**src/rtl/vcount.sv**
```systemverilog
// ---------------------------------------------------------------------------
// vcount -- vertical line counter for the VGA controller.
//
// A free-running counter that steps once per rising Clock edge (one edge is
// one horizontal line in the top level). It sweeps one full frame of
// V_TOTAL lines: display, front porch, sync pulse and back porch. It then
// wraps to 0. The current line is decoded into four mutually exclusive
// region flags.
//
// Ports:
//   Clock    in   rising-edge clock, one edge = one line
//   Clear    in   asynchronous active-high reset (forces Q = 0 at once)
//   Q        out  [WIDTH-1:0] current line number, 0 .. V_TOTAL-1 (registered)
//   R        out  high while Q is in the display region
//   R_S      out  high while Q is in the front porch
//   R_S_P    out  high while Q is in the sync pulse (active-high polarity)
//   R_S_P_Q  out  high while Q is in the back porch
//
// The flags are combinational decodes of the Q register and have no added
// latency. Consumers are expected to register them.
// ---------------------------------------------------------------------------
module vcount #(
  parameter int WIDTH     = 10,
  parameter int V_DISPLAY = 480,
  parameter int V_FRONT   = 10,
  parameter int V_SYNC    = 2,
  parameter int V_BACK    = 33
) (
  input  logic             Clock,
  input  logic             Clear,
  output logic [WIDTH-1:0] Q,
  output logic             R,
  output logic             R_S,
  output logic             R_S_P,
  output logic             R_S_P_Q
);

  localparam int V_TOTAL = V_DISPLAY + V_FRONT + V_SYNC + V_BACK;

  // Legality: every region needs at least one line, and the frame must fit
  // in the counter.
  if (V_DISPLAY < 1 || V_FRONT < 1 || V_SYNC < 1 || V_BACK < 1) begin : g_bad_region
    $error("vcount: every vertical region must be at least one line");
  end
  if (longint'(V_TOTAL) > (longint'(1) << WIDTH)) begin : g_bad_width
    $error("vcount: V_TOTAL does not fit in WIDTH bits");
  end

  // Region start lines. All of them are <= V_TOTAL-1, so they fit in WIDTH
  // bits even when V_TOTAL is exactly 2**WIDTH.
  localparam logic [WIDTH-1:0] FRONT_START = WIDTH'(V_DISPLAY);
  localparam logic [WIDTH-1:0] SYNC_START  = WIDTH'(V_DISPLAY + V_FRONT);
  localparam logic [WIDTH-1:0] BACK_START  = WIDTH'(V_DISPLAY + V_FRONT + V_SYNC);
  localparam logic [WIDTH-1:0] LAST_LINE   = WIDTH'(V_TOTAL - 1);

  // Line counter. The explicit wrap at LAST_LINE means values at or above
  // V_TOTAL can never be reached, even when WIDTH has spare range.
  always_ff @(posedge Clock or posedge Clear) begin
    if (Clear) begin
      Q <= '0;
    end else if (Q == LAST_LINE) begin
      Q <= '0;
    end else begin
      Q <= Q + WIDTH'(1);
    end
  end

  // Region decode. The regions tile 0 .. LAST_LINE, so exactly one flag is
  // high. The back-porch flag needs no upper bound because Q never passes
  // LAST_LINE.
  always_comb begin
    R       = (Q < FRONT_START);
    R_S     = (Q >= FRONT_START) && (Q < SYNC_START);
    R_S_P   = (Q >= SYNC_START)  && (Q < BACK_START);
    R_S_P_Q = (Q >= BACK_START);
  end

endmodule

```
**config.mk**
```make
export PLATFORM = ihp-sg13g2
export DESIGN_NAME = vcount
export DESIGN_NICKNAME = d
export VERILOG_FILES = /design/src/rtl/vcount.sv
export SDC_FILE = /design/constraint.sdc
export NUM_CORES = 1
export LEC_CHECK = 0
export BUFFER_PORTS_ARGS = -buffer_cell sg13g2_buf_2
export CORE_AREA = 22 22 85 88
export CTS_CLUSTER_SIZE = 7
export DETAILED_ROUTE_END_ITERATION = 10
export DIE_AREA = 0 0 107 110
export PLACE_DENSITY_LB_ADDON = 0.12
export SYNTH_ARGS = -nofsm -noshare
export SYNTH_HDL_FRONTEND = slang
export SYNTH_SLANG_ARGS = --single-unit
export TNS_END_PERCENT = 10
```
**constraint.sdc**
```tcl
create_clock -name Clock -period 1.76 [get_ports Clock]
set_input_delay 0.264 -clock Clock [delete_from_list [all_inputs] [get_ports Clock]]
set_output_delay 0.264 -clock Clock [all_outputs]
set_load 0.005 [all_outputs]
```
==> flow_summary.toml, run 1 <==
[run_status]
status = "complete, no violations"

[min_path]
hold_path_depth = 1
hp-class = "flip-flop to flip-flop"
hold_start = "Q[8]"
min_to = "Q[8]"

[synth]
synth_area_per_cell_um2 = 18.2
synth_top_area_cell = "dfrbpq_1"
synthXorXnorAreaFrac_pct = 12.8
syn-cell-area_um2 = 909
yosysUniqueCellTypes = 18
synth_compound_area_share_pct = 2.99
synth_comb_area_leader = "simple AND/OR/NAND/NOR gates"
synth_seq_cells = 10
syn_nets = 52
synth_area_leaders = "dfrbpq_1 54%, xnor2_1 6.4%, xor2_1 6.4%"
synth_warnings = 1
yosys-mux-area-fraction_pct = 0
yosysTopAreaCellShare_pct = 53.9
ys_seq_area_share_pct = 53.9
synth_simple_gate_area_share_pct = 28.5
synth_cells = 50

[global_route]
overflow = 0
grt_first_pass_wirelength_mm = 2.93
grt_start_max_net_pins = 9
first_global_vias = 454
track_usage_pct = 2.42
antenna_found_initial = 0

[clock_network]
clockBufferDepth = 2
cts_num_sinks = 10
h-tree-depth = 1
clk_pin_slew_ps = 60
hold_buffers = 0
clockRootBuffer = "buf_2"
cts_tree = "done"
insertion_delay_ps = 160
post_cts.repair.setup_buffers = 0
cts_resized = 0
numCtsBuffers = 3

[power_and_ir_drop]
power_density_mw_per_mm2 = 350
power_frac_comb_pct = 1.1
seqPwrFrac_pct = 77.9
p_sw_uw = 49.1
swShare_pct = 12.9
vdd.ir_drop.worst_uv = 1160
internal-power_uw = 331
p_leak_uw = 0.185
clkPwrFrac_pct = 21.0

[drt]
drt_iter0_drc = 38
drtAntennaViolNets = 0
drc = 0
vias = 425
finalWirelength_mm = 1.88
dr.pass1.iters = 4
routedWlPerCell_um = 26.8
via_per_inst = 6.07

[layout]
num_antenna_cells = 0
nets = 74
layout_common_cells = "18 x buf_2, 10 x dfrbpq_1, 5 x nor2_1"
largest_reg_flops = 10
final_common_cell = "buf_2"
final_util_pct = 26.9
largestRegisters = "Q: 10 flops"
syn2layout_area_growth_pct = 19.6
regMostFlops = "Q"
drive_above_1_share_pct = 28.6

[die]
tap_cells = 0
die_h_um = 110
die-area_mm2 = 0.0118
die_w_um = 107
start_util_pct = 22.5
io_pins = 16
core_area_mm2 = 0.00404
row_count = 17

[sta]
fin_skew_ps = 2.94
rsz0062_at_grt = "no"
min_period_ps = 1310
tightest_slew_ps = 192
fin_crit_sh_pct = 74.3
drv_fanout = 0
max_freq_ghz = 0.765
slew_headroom_pct = 92.4
final-setup-viol-count = 0
tns_ps = 0
drv_slew = 0
hold_viol = 0

[worst_setup_path]
cp.required_ps = 1500
path_max_fanout = 7
crit_arrival_ps = 1040
r2r_slack_ps = 860
r2r-start = "Q[0]"
critPathLaunchType = "flip-flop"
crit_type = "flip-flop to output pin"
end_kind = "output pin"
r2r_cells = 3
r2r_end = "Q[7]"

[placement]
portBuffers = 15
globalplace.congestion = 0.492

[job]
drv_cap = 0
==> worst max path at each step <==
stage / start / to / cells past startpoint
finish: Q[5] / R_S_P / 4
CTS: Q[5] / R_S_P / 4
floorplan: Q[5] / R_S_P / 3
global route: Q[5] / R_S_P / 4
global placement: Q[5] / R_S_P / 4
detailed placement: Q[5] / R_S_P / 4
==> final cells by class <==
class                   count  area, um2
flip-flops and latches     10        490
fillers                   289       2950
inverters                   3       16.3
repair buffers             17        151
clock buffers               3       27.2
multi-input cells          37        403
==> cells in the mapped netlist <==
library cell  count
nor3_1            2
nand3_1           3
dfrbpq_1         10
a21oi_1           1
nor2b_1           2
nor4_1            2
xor2_1            4
nand3b_1          1
and2_1            2
nor2_1            5
nor4_2            1
inv_1             3
xnor2_1           4
o21ai_1           2
nand2_1           3
nand4_1           3
and4_2            1
and4_1            1
==> through the flow <==
stage                     std cells  setup slack, ps  hold WS (ps)  power [uW]  instance area, um2
after global routing             70              327           345         389                1090
final                            70              452           319         381                1090
after floorplan                  50              814           284         303                 909
after global placement           67              659           306         306                1060
after detailed placement         67              638           311         306                1060
after CTS                        70              441           328         383                1090
==> worst max-delay path, stage by stage (launching register included) <==
cell and delay [ps]:
dfrbpq_1 270, nand4_1 220, nand3b_1 180, nor3_1 120, buf_2 100
==> layer usage <==
layer	wire, um	vias up	global-route usage, %
Metal4	43	0	0
Metal5	0	-	0
Metal3	1010	8	4.52
Metal2	824	192	5.19
Metal1	-	225	-
==> power by group through the flow <==
stage                     sequential, uW  combinational, uW  clock, uW
after floorplan                      301               2.20          0
after global placement               301               4.66          0
after detailed placement             301               4.27          0
after CTS                            296               4.27       82.5
after global routing                 296               4.71       88.5
final                                297               4.13       80.1
==> cell families (layout without fill, tap and decap cells) <==
logic type | count (synthesis) | count (layout)
XOR/XNOR | 8 | 8
AO/OA/AOI/OAI | 3 | 3
AND/OR/NAND/NOR | 26 | 26
flip-flops | 10 | 10
buffers and inverters | 3 | 23
(Power assumes the default switching activity.)
==> inputs of run 2 (changes only) <==
--- a/config.mk
+++ b/config.mk
@@ -5,6 +5,7 @@
 export SDC_FILE = /design/constraint.sdc
 export NUM_CORES = 1
 export LEC_CHECK = 0
+export ABC_AREA = 1
 export BUFFER_PORTS_ARGS = -buffer_cell sg13g2_buf_2
 export CORE_AREA = 22 22 85 88
 export CTS_CLUSTER_SIZE = 7
==> constraint.sdc (replaced) <==
create_clock -name Clock -period 1.2 [get_ports Clock]
set_input_delay 0.18 -clock Clock [delete_from_list [all_inputs] [get_ports Clock]]
set_output_delay 0.18 -clock Clock [all_outputs]
set_load 0.005 [all_outputs]
==> run 2 against run 1 <==
Net effect: register-to-register slack got worse by 540 ps; clock power increased by 46%; critical path depth stayed put; critical path type unchanged; highest routed layer unchanged.
==> flow_summary.toml, run 2 <==
[layout]
final_util_pct = 27.5
layout_common_cells = "18 x buf_2, 10 x dfrbpq_1, 10 x inv_1"
stdcell_count = 80
final_common_cell = "buf_2"
drive_above_1_share_pct = 31.3
nets = 84
num_antenna_cells = 0
fill_cells = 291
largestRegisters = "Q: 10 flops"
largest_reg_flops = 10
syn2layout_area_growth_pct = 20.0
ff_latch_area_um2 = 490
multi_input_area_um2 = 397
regMostFlops = "Q"

[sta]
rsz0062_at_grt = "no"
max_freq_ghz = 0.902
fin_crit_sh_pct = 92.4
tightest_slew_ps = 209
drv_fanout = 0
min_period_ps = 1110
drv_slew = 0
fin_skew_ps = 4.22
final-setup-viol-count = 0
hold_viol = 0
slew_headroom_pct = 91.7
tns_ps = 0

[worst_setup_path]
critPathLaunchType = "flip-flop"
path_max_fanout = 6
end_kind = "output pin"
r2r_cells = 5
cp.required_ps = 1020
r2r_end = "Q[9]"
r2r_slack_ps = 320
crit_arrival_ps = 930
r2r-start = "Q[1]"
crit_type = "flip-flop to output pin"

[synth]
syn-cell-area_um2 = 927
yosysUniqueCellTypes = 18
synth_seq_cells = 10
synth_area_per_cell_um2 = 15.2
synth_top_area_cell = "dfrbpq_1"
syn_nets = 63
synth_cells = 61
synth_warnings = 1
yosysTopAreaCellShare_pct = 52.8
ys_seq_area_share_pct = 52.8
synth_ff_type = "dfrbpq_1"
synth_area_leaders = "dfrbpq_1 53%, nand2_1 7.0%, inv_1 5.9%"
synth_common_cells = "10 x dfrbpq_1, 10 x inv_1, 9 x nand2_1"

[placement]
place_hpwl_mm = 1.47
dp.cells = 77
globalplace.congestion = 0.470
portBuffers = 15

[die]
row_count = 17
tap_cells = 0
core_area_mm2 = 0.00404
start_util_pct = 22.9
die-area_mm2 = 0.0118
die_w_um = 107
die_h_um = 110
io_pins = 16

[drt]
routedWlPerCell_um = 22.4
finalWirelength_mm = 1.79
dr.pass1.iters = 2
drt_iter0_drc = 21
vias = 444
drtAntennaViolNets = 0
via_per_inst = 5.55
drc = 0

[run_status]
status = "complete, no violations"

[clock_network]
cts_tree = "done"
clockBufferDepth = 2
numCtsBuffers = 3
clk_pin_slew_ps = 60
cts_num_sinks = 10
insertion_delay_ps = 160
h-tree-depth = 1
clockRootBuffer = "buf_2"
hold_buffers = 0

[global_route]
overflow = 0
antenna_found_initial = 0
track_usage_pct = 2.40
grt_first_pass_wirelength_mm = 2.97
first_global_vias = 510
grt_start_max_net_pins = 7

[power_and_ir_drop]
p_leak_uw = 0.184
internal-power_uw = 486
power_density_mw_per_mm2 = 502
p_sw_uw = 71.5
seqPwrFrac_pct = 78.0
swShare_pct = 12.8
vdd.ir_drop.worst_uv = 2720
clkPwrFrac_pct = 21.0
power_frac_comb_pct = 1.1

[job]
drv_cap = 0

[min_path]
hold_path_depth = 1
hold_start = "Q[0]"
min_to = "Q[0]"
hp-class = "flip-flop to flip-flop"
run 2: cell types whose count changed after synthesis, moves of 2 or more:
cell / delta
inv_1: +7
nand2_1: +6
nand2_2: +3
xor2_1: -3
nand4_1: -2
nor2_1: +2
nor2_2: +2
run 2: timing repair:
action / 4_1_cts / 5_1_grt
resized for setup: 0 / 2
endpoints found under the setup margin: 0 / 3
setup buffers: 0 / 0
run 2: routing by layer:
| layer | GRT usage, % | wire (um) |
|---|---|---|
| Metal5 | 0 | 0 |
| Metal4 | 0 | 14 |
| Metal3 | 3.76 | 817 |
| Metal2 | 6.09 | 957 |
run 2: how the worst max path moves through the flow:
stage	startpoint	to	slack [ps]	depth (start not counted)
finish	Q[5]	R_S	90	4
global route	Q[5]	R_S_P_Q	2	5
CTS	Q[5]	R_S	60	4
detailed placement	Q[5]	R_S	260	4
global placement	Q[5]	R_S	240	4
floorplan	Q[5]	R_S	420	3
run 2: power by group through the flow:
stage	logic, uW	registers (uW)	clock network, uW
4_1_cts	6.20	435	122
3_5_place_dp	6.13	442	0
5_1_grt	6.84	434	132
3_3_place_gp	6.35	442	0
6_report	5.96	435	117
2_1_floorplan	3.23	442	0
run 2: layout make-up:
class | count | area share, %
sequential | 10 | 44.0
timing repair buffer | 16 | 12.9
clock buffer | 3 | 2.45
inverter | 10 | 4.89
multi-input combinational | 41 | 35.7
run 2: per-stage QoR:
stage / power (uW) / setup slack (ps) / cell area [um2] / hold slack (ps)
finish: 558 / 90.8 / 1110 / 304
global route: 572 / 2.39 / 1110 / 325
CTS: 562 / 55.9 / 1100 / 311
detailed placement: 448 / 256 / 1070 / 293
global placement: 448 / 242 / 1070 / 291
floorplan: 445 / 417 / 927 / 277
run 2: cell families after synthesis:
group                  share of synthesized area (%)
XOR/XNOR                                        6.26
AND/OR/NAND/NOR                                 32.1
flip-flops                                      52.8
buffers and inverters                           5.87
AO/OA/AOI/OAI                                   2.94
run 2: critical path: stages, from the launching register on:
cell	delay, ps
dfrbpq_1	250
nand2_1	180
nor2_2	130
and3_1	140
buf_2	70
==> inputs of run 3 (changes only) <==
==> constraint.sdc (replaced) <==
create_clock -name Clock -period 1.2 [get_ports Clock]
set_input_delay 0.3 -clock Clock [delete_from_list [all_inputs] [get_ports Clock]]
set_output_delay 0.3 -clock Clock [all_outputs]
set_load 0.005 [all_outputs]
==> run 3 against run 2 <==
Net effect: maximum frequency shrank 0.43%; clock power is essentially flat; critical path depth grew 1; routed wire length grew 11%; cell area grew 5.7%; sequential power is essentially flat; die area is the same; largest cell class unchanged.
==> flow_summary.toml, run 3 (same netlist as run 2, synthesis figures left out) <==
[run_status]
status = "complete, no violations"

[placement]
place_hpwl_mm = 1.55
post_dp_cell_area_mm2 = 0.00108
globalplace.congestion = 0.472
dp_slack_ps = 159
portBuffers = 15

[min_path]
min_to = "Q[0]"
hold_path_depth = 1
hold_start = "Q[0]"
hp-class = "flip-flop to flip-flop"

[job]
drv_cap = 0

[drt]
drtAntennaViolNets = 0
dr_wl_metal3_um = 879
wl_metal2_mm = 1.11
metal4_length_um = 0
routedWlPerCell_um = 24.0
dr.max_layer_used = "Metal3"
finalWirelength_mm = 1.99
drt_iter0_drc = 21
vias = 446
drc = 0
dr.pass1.iters = 2
via_per_inst = 5.37

[sta]
whs_ps = 302
tightest_slew_ps = 220
fin_crit_sh_pct = 92.8
drv_slew = 0
slew_headroom_pct = 91.2
max_freq_ghz = 0.898
fin_skew_ps = 5.09
hold_viol = 0
drv_fanout = 0
min_period_ps = 1110
final-setup-viol-count = 0
setup_slack_ps = 86.0
tns_ps = 0

[worst_setup_path]
crit_slowest_cell = "dfrbpq_1"
r2r_slack_ps = 300
r2r_cells = 5
path_max_fanout = 3
end_kind = "output pin"
r2r-start = "Q[0]"
crit_family = "buffers and inverters"
crit_arrival_ps = 810
crit_type = "flip-flop to output pin"
path_common_cell = "buf_2"
r2r_end = "Q[9]"
cp.required_ps = 900
critPathLaunchType = "flip-flop"
path_cells = "inv_2 > nand4_1 > buf_2 > nor4_2 > buf_2"
crit_buf_inv = 3
slowest_delay_ps = 210

[clock_network]
clk_pin_slew_ps = 60
insertion_delay_ps = 160
clockRootBuffer = "buf_2"
numCtsBuffers = 3
clockBufferDepth = 2
cts_tree = "done"
h-tree-depth = 1
cts_num_sinks = 10

[die]
core_area_mm2 = 0.00404
io_pins = 16
die_w_um = 107
die_h_um = 110
tap_cells = 0
row_count = 17
die-area_mm2 = 0.0118
start_util_pct = 22.9

[layout]
drive_above_1_share_pct = 47.0
syn2layout_area_growth_pct = 26.8
fill_cells = 298
num_antenna_cells = 0
nets = 87
layout_common_cells = "20 x buf_2, 8 x nand2_1, 7 x dfrbpq_2, 7 x inv_1, 6 x nor2_1"
regMostFlops = "Q"
final_common_cell = "buf_2"
largestRegisters = "Q: 10 flops"
largest_reg_flops = 10
design_area_mm2 = 0.00118

[power_and_ir_drop]
p_leak_uw = 0.180
vdd.ir_drop.worst_uv = 1590
power_density_mw_per_mm2 = 478

[global_route]
track_usage_pct = 2.58
grt_start_max_net_pins = 7
overflow = 0
first_global_vias = 484
antenna_found_initial = 0
grt_first_pass_wirelength_mm = 3.15
[run 3: cell count changes in the layout (fill, tap and decap cells not counted), sizes merged]
cell and delta:
buf +3
[run 3: worst register-to-register path, stage by stage, from the launching register on]
cell and delay (ps):
dfrbpq_1 220, nand2_2 110, nor3_1 220, nand2_1 90, nand2_1 40, nor2b_1 100
[run 3: cell type report]
| type | count | area, um2 | area share [%] |
|---|---|---|---|
| multi-input cells | 41 | 401 | 34.1 |
| flip-flops and latches | 10 | 503 | 42.7 |
| repair buffers | 19 | 185 | 15.7 |
| inverters | 10 | 59.9 | 5.09 |
| clock buffers | 3 | 27.2 | 2.31 |
[run 3: per-stage QoR]
step | total power [uW] | instances | util [%]
2_1_floorplan | 445 | 61 | -
3_3_place_gp | 449 | 78 | 26.7
3_5_place_dp | 449 | 78 | 26.7
4_1_cts | 566 | 81 | 27.5
5_1_grt | 582 | 83 | 29.1
6_report | 562 | 83 | 29.1
[run 3: what timing repair did]
action                                  4_1_cts  5_1_grt
setup buffers                                 0        2
pin swaps                                     0        2
endpoints found under the setup margin        3        4
hold buffers                                  0        0
gates resized for setup                       1       14
[run 3: report_power, final]
| group | total, uW | switching (uW) | internal (uW) |
|---|---|---|---|
| clock | 120 | 69.7 | 49.8 |
| combinational | 6.55 | 4.75 | 1.79 |
| sequential | 436 | 0 | 436 |
[run 3: worst max path at each step]
| stage | from | end | slack, ps | depth (start not counted) |
|---|---|---|---|---|
| after global routing | Q[2] | R_S_P | -20 | 5 |
| after global placement | Q[2] | R_S_P | 180 | 4 |
| after detailed placement | Q[5] | R_S | 160 | 4 |
| final | Q[2] | R_S_P | 90 | 5 |
| after CTS | Q[2] | R_S_P | -20 | 4 |
| after floorplan | Q[5] | R_S | 300 | 3 |
[run 3: routing by layer]
layer	up-vias	GRT usage [%]
Metal1	243	-
Metal2	203	6.86
Metal3	0	3.79
Metal4	0	0
Metal5	-	0
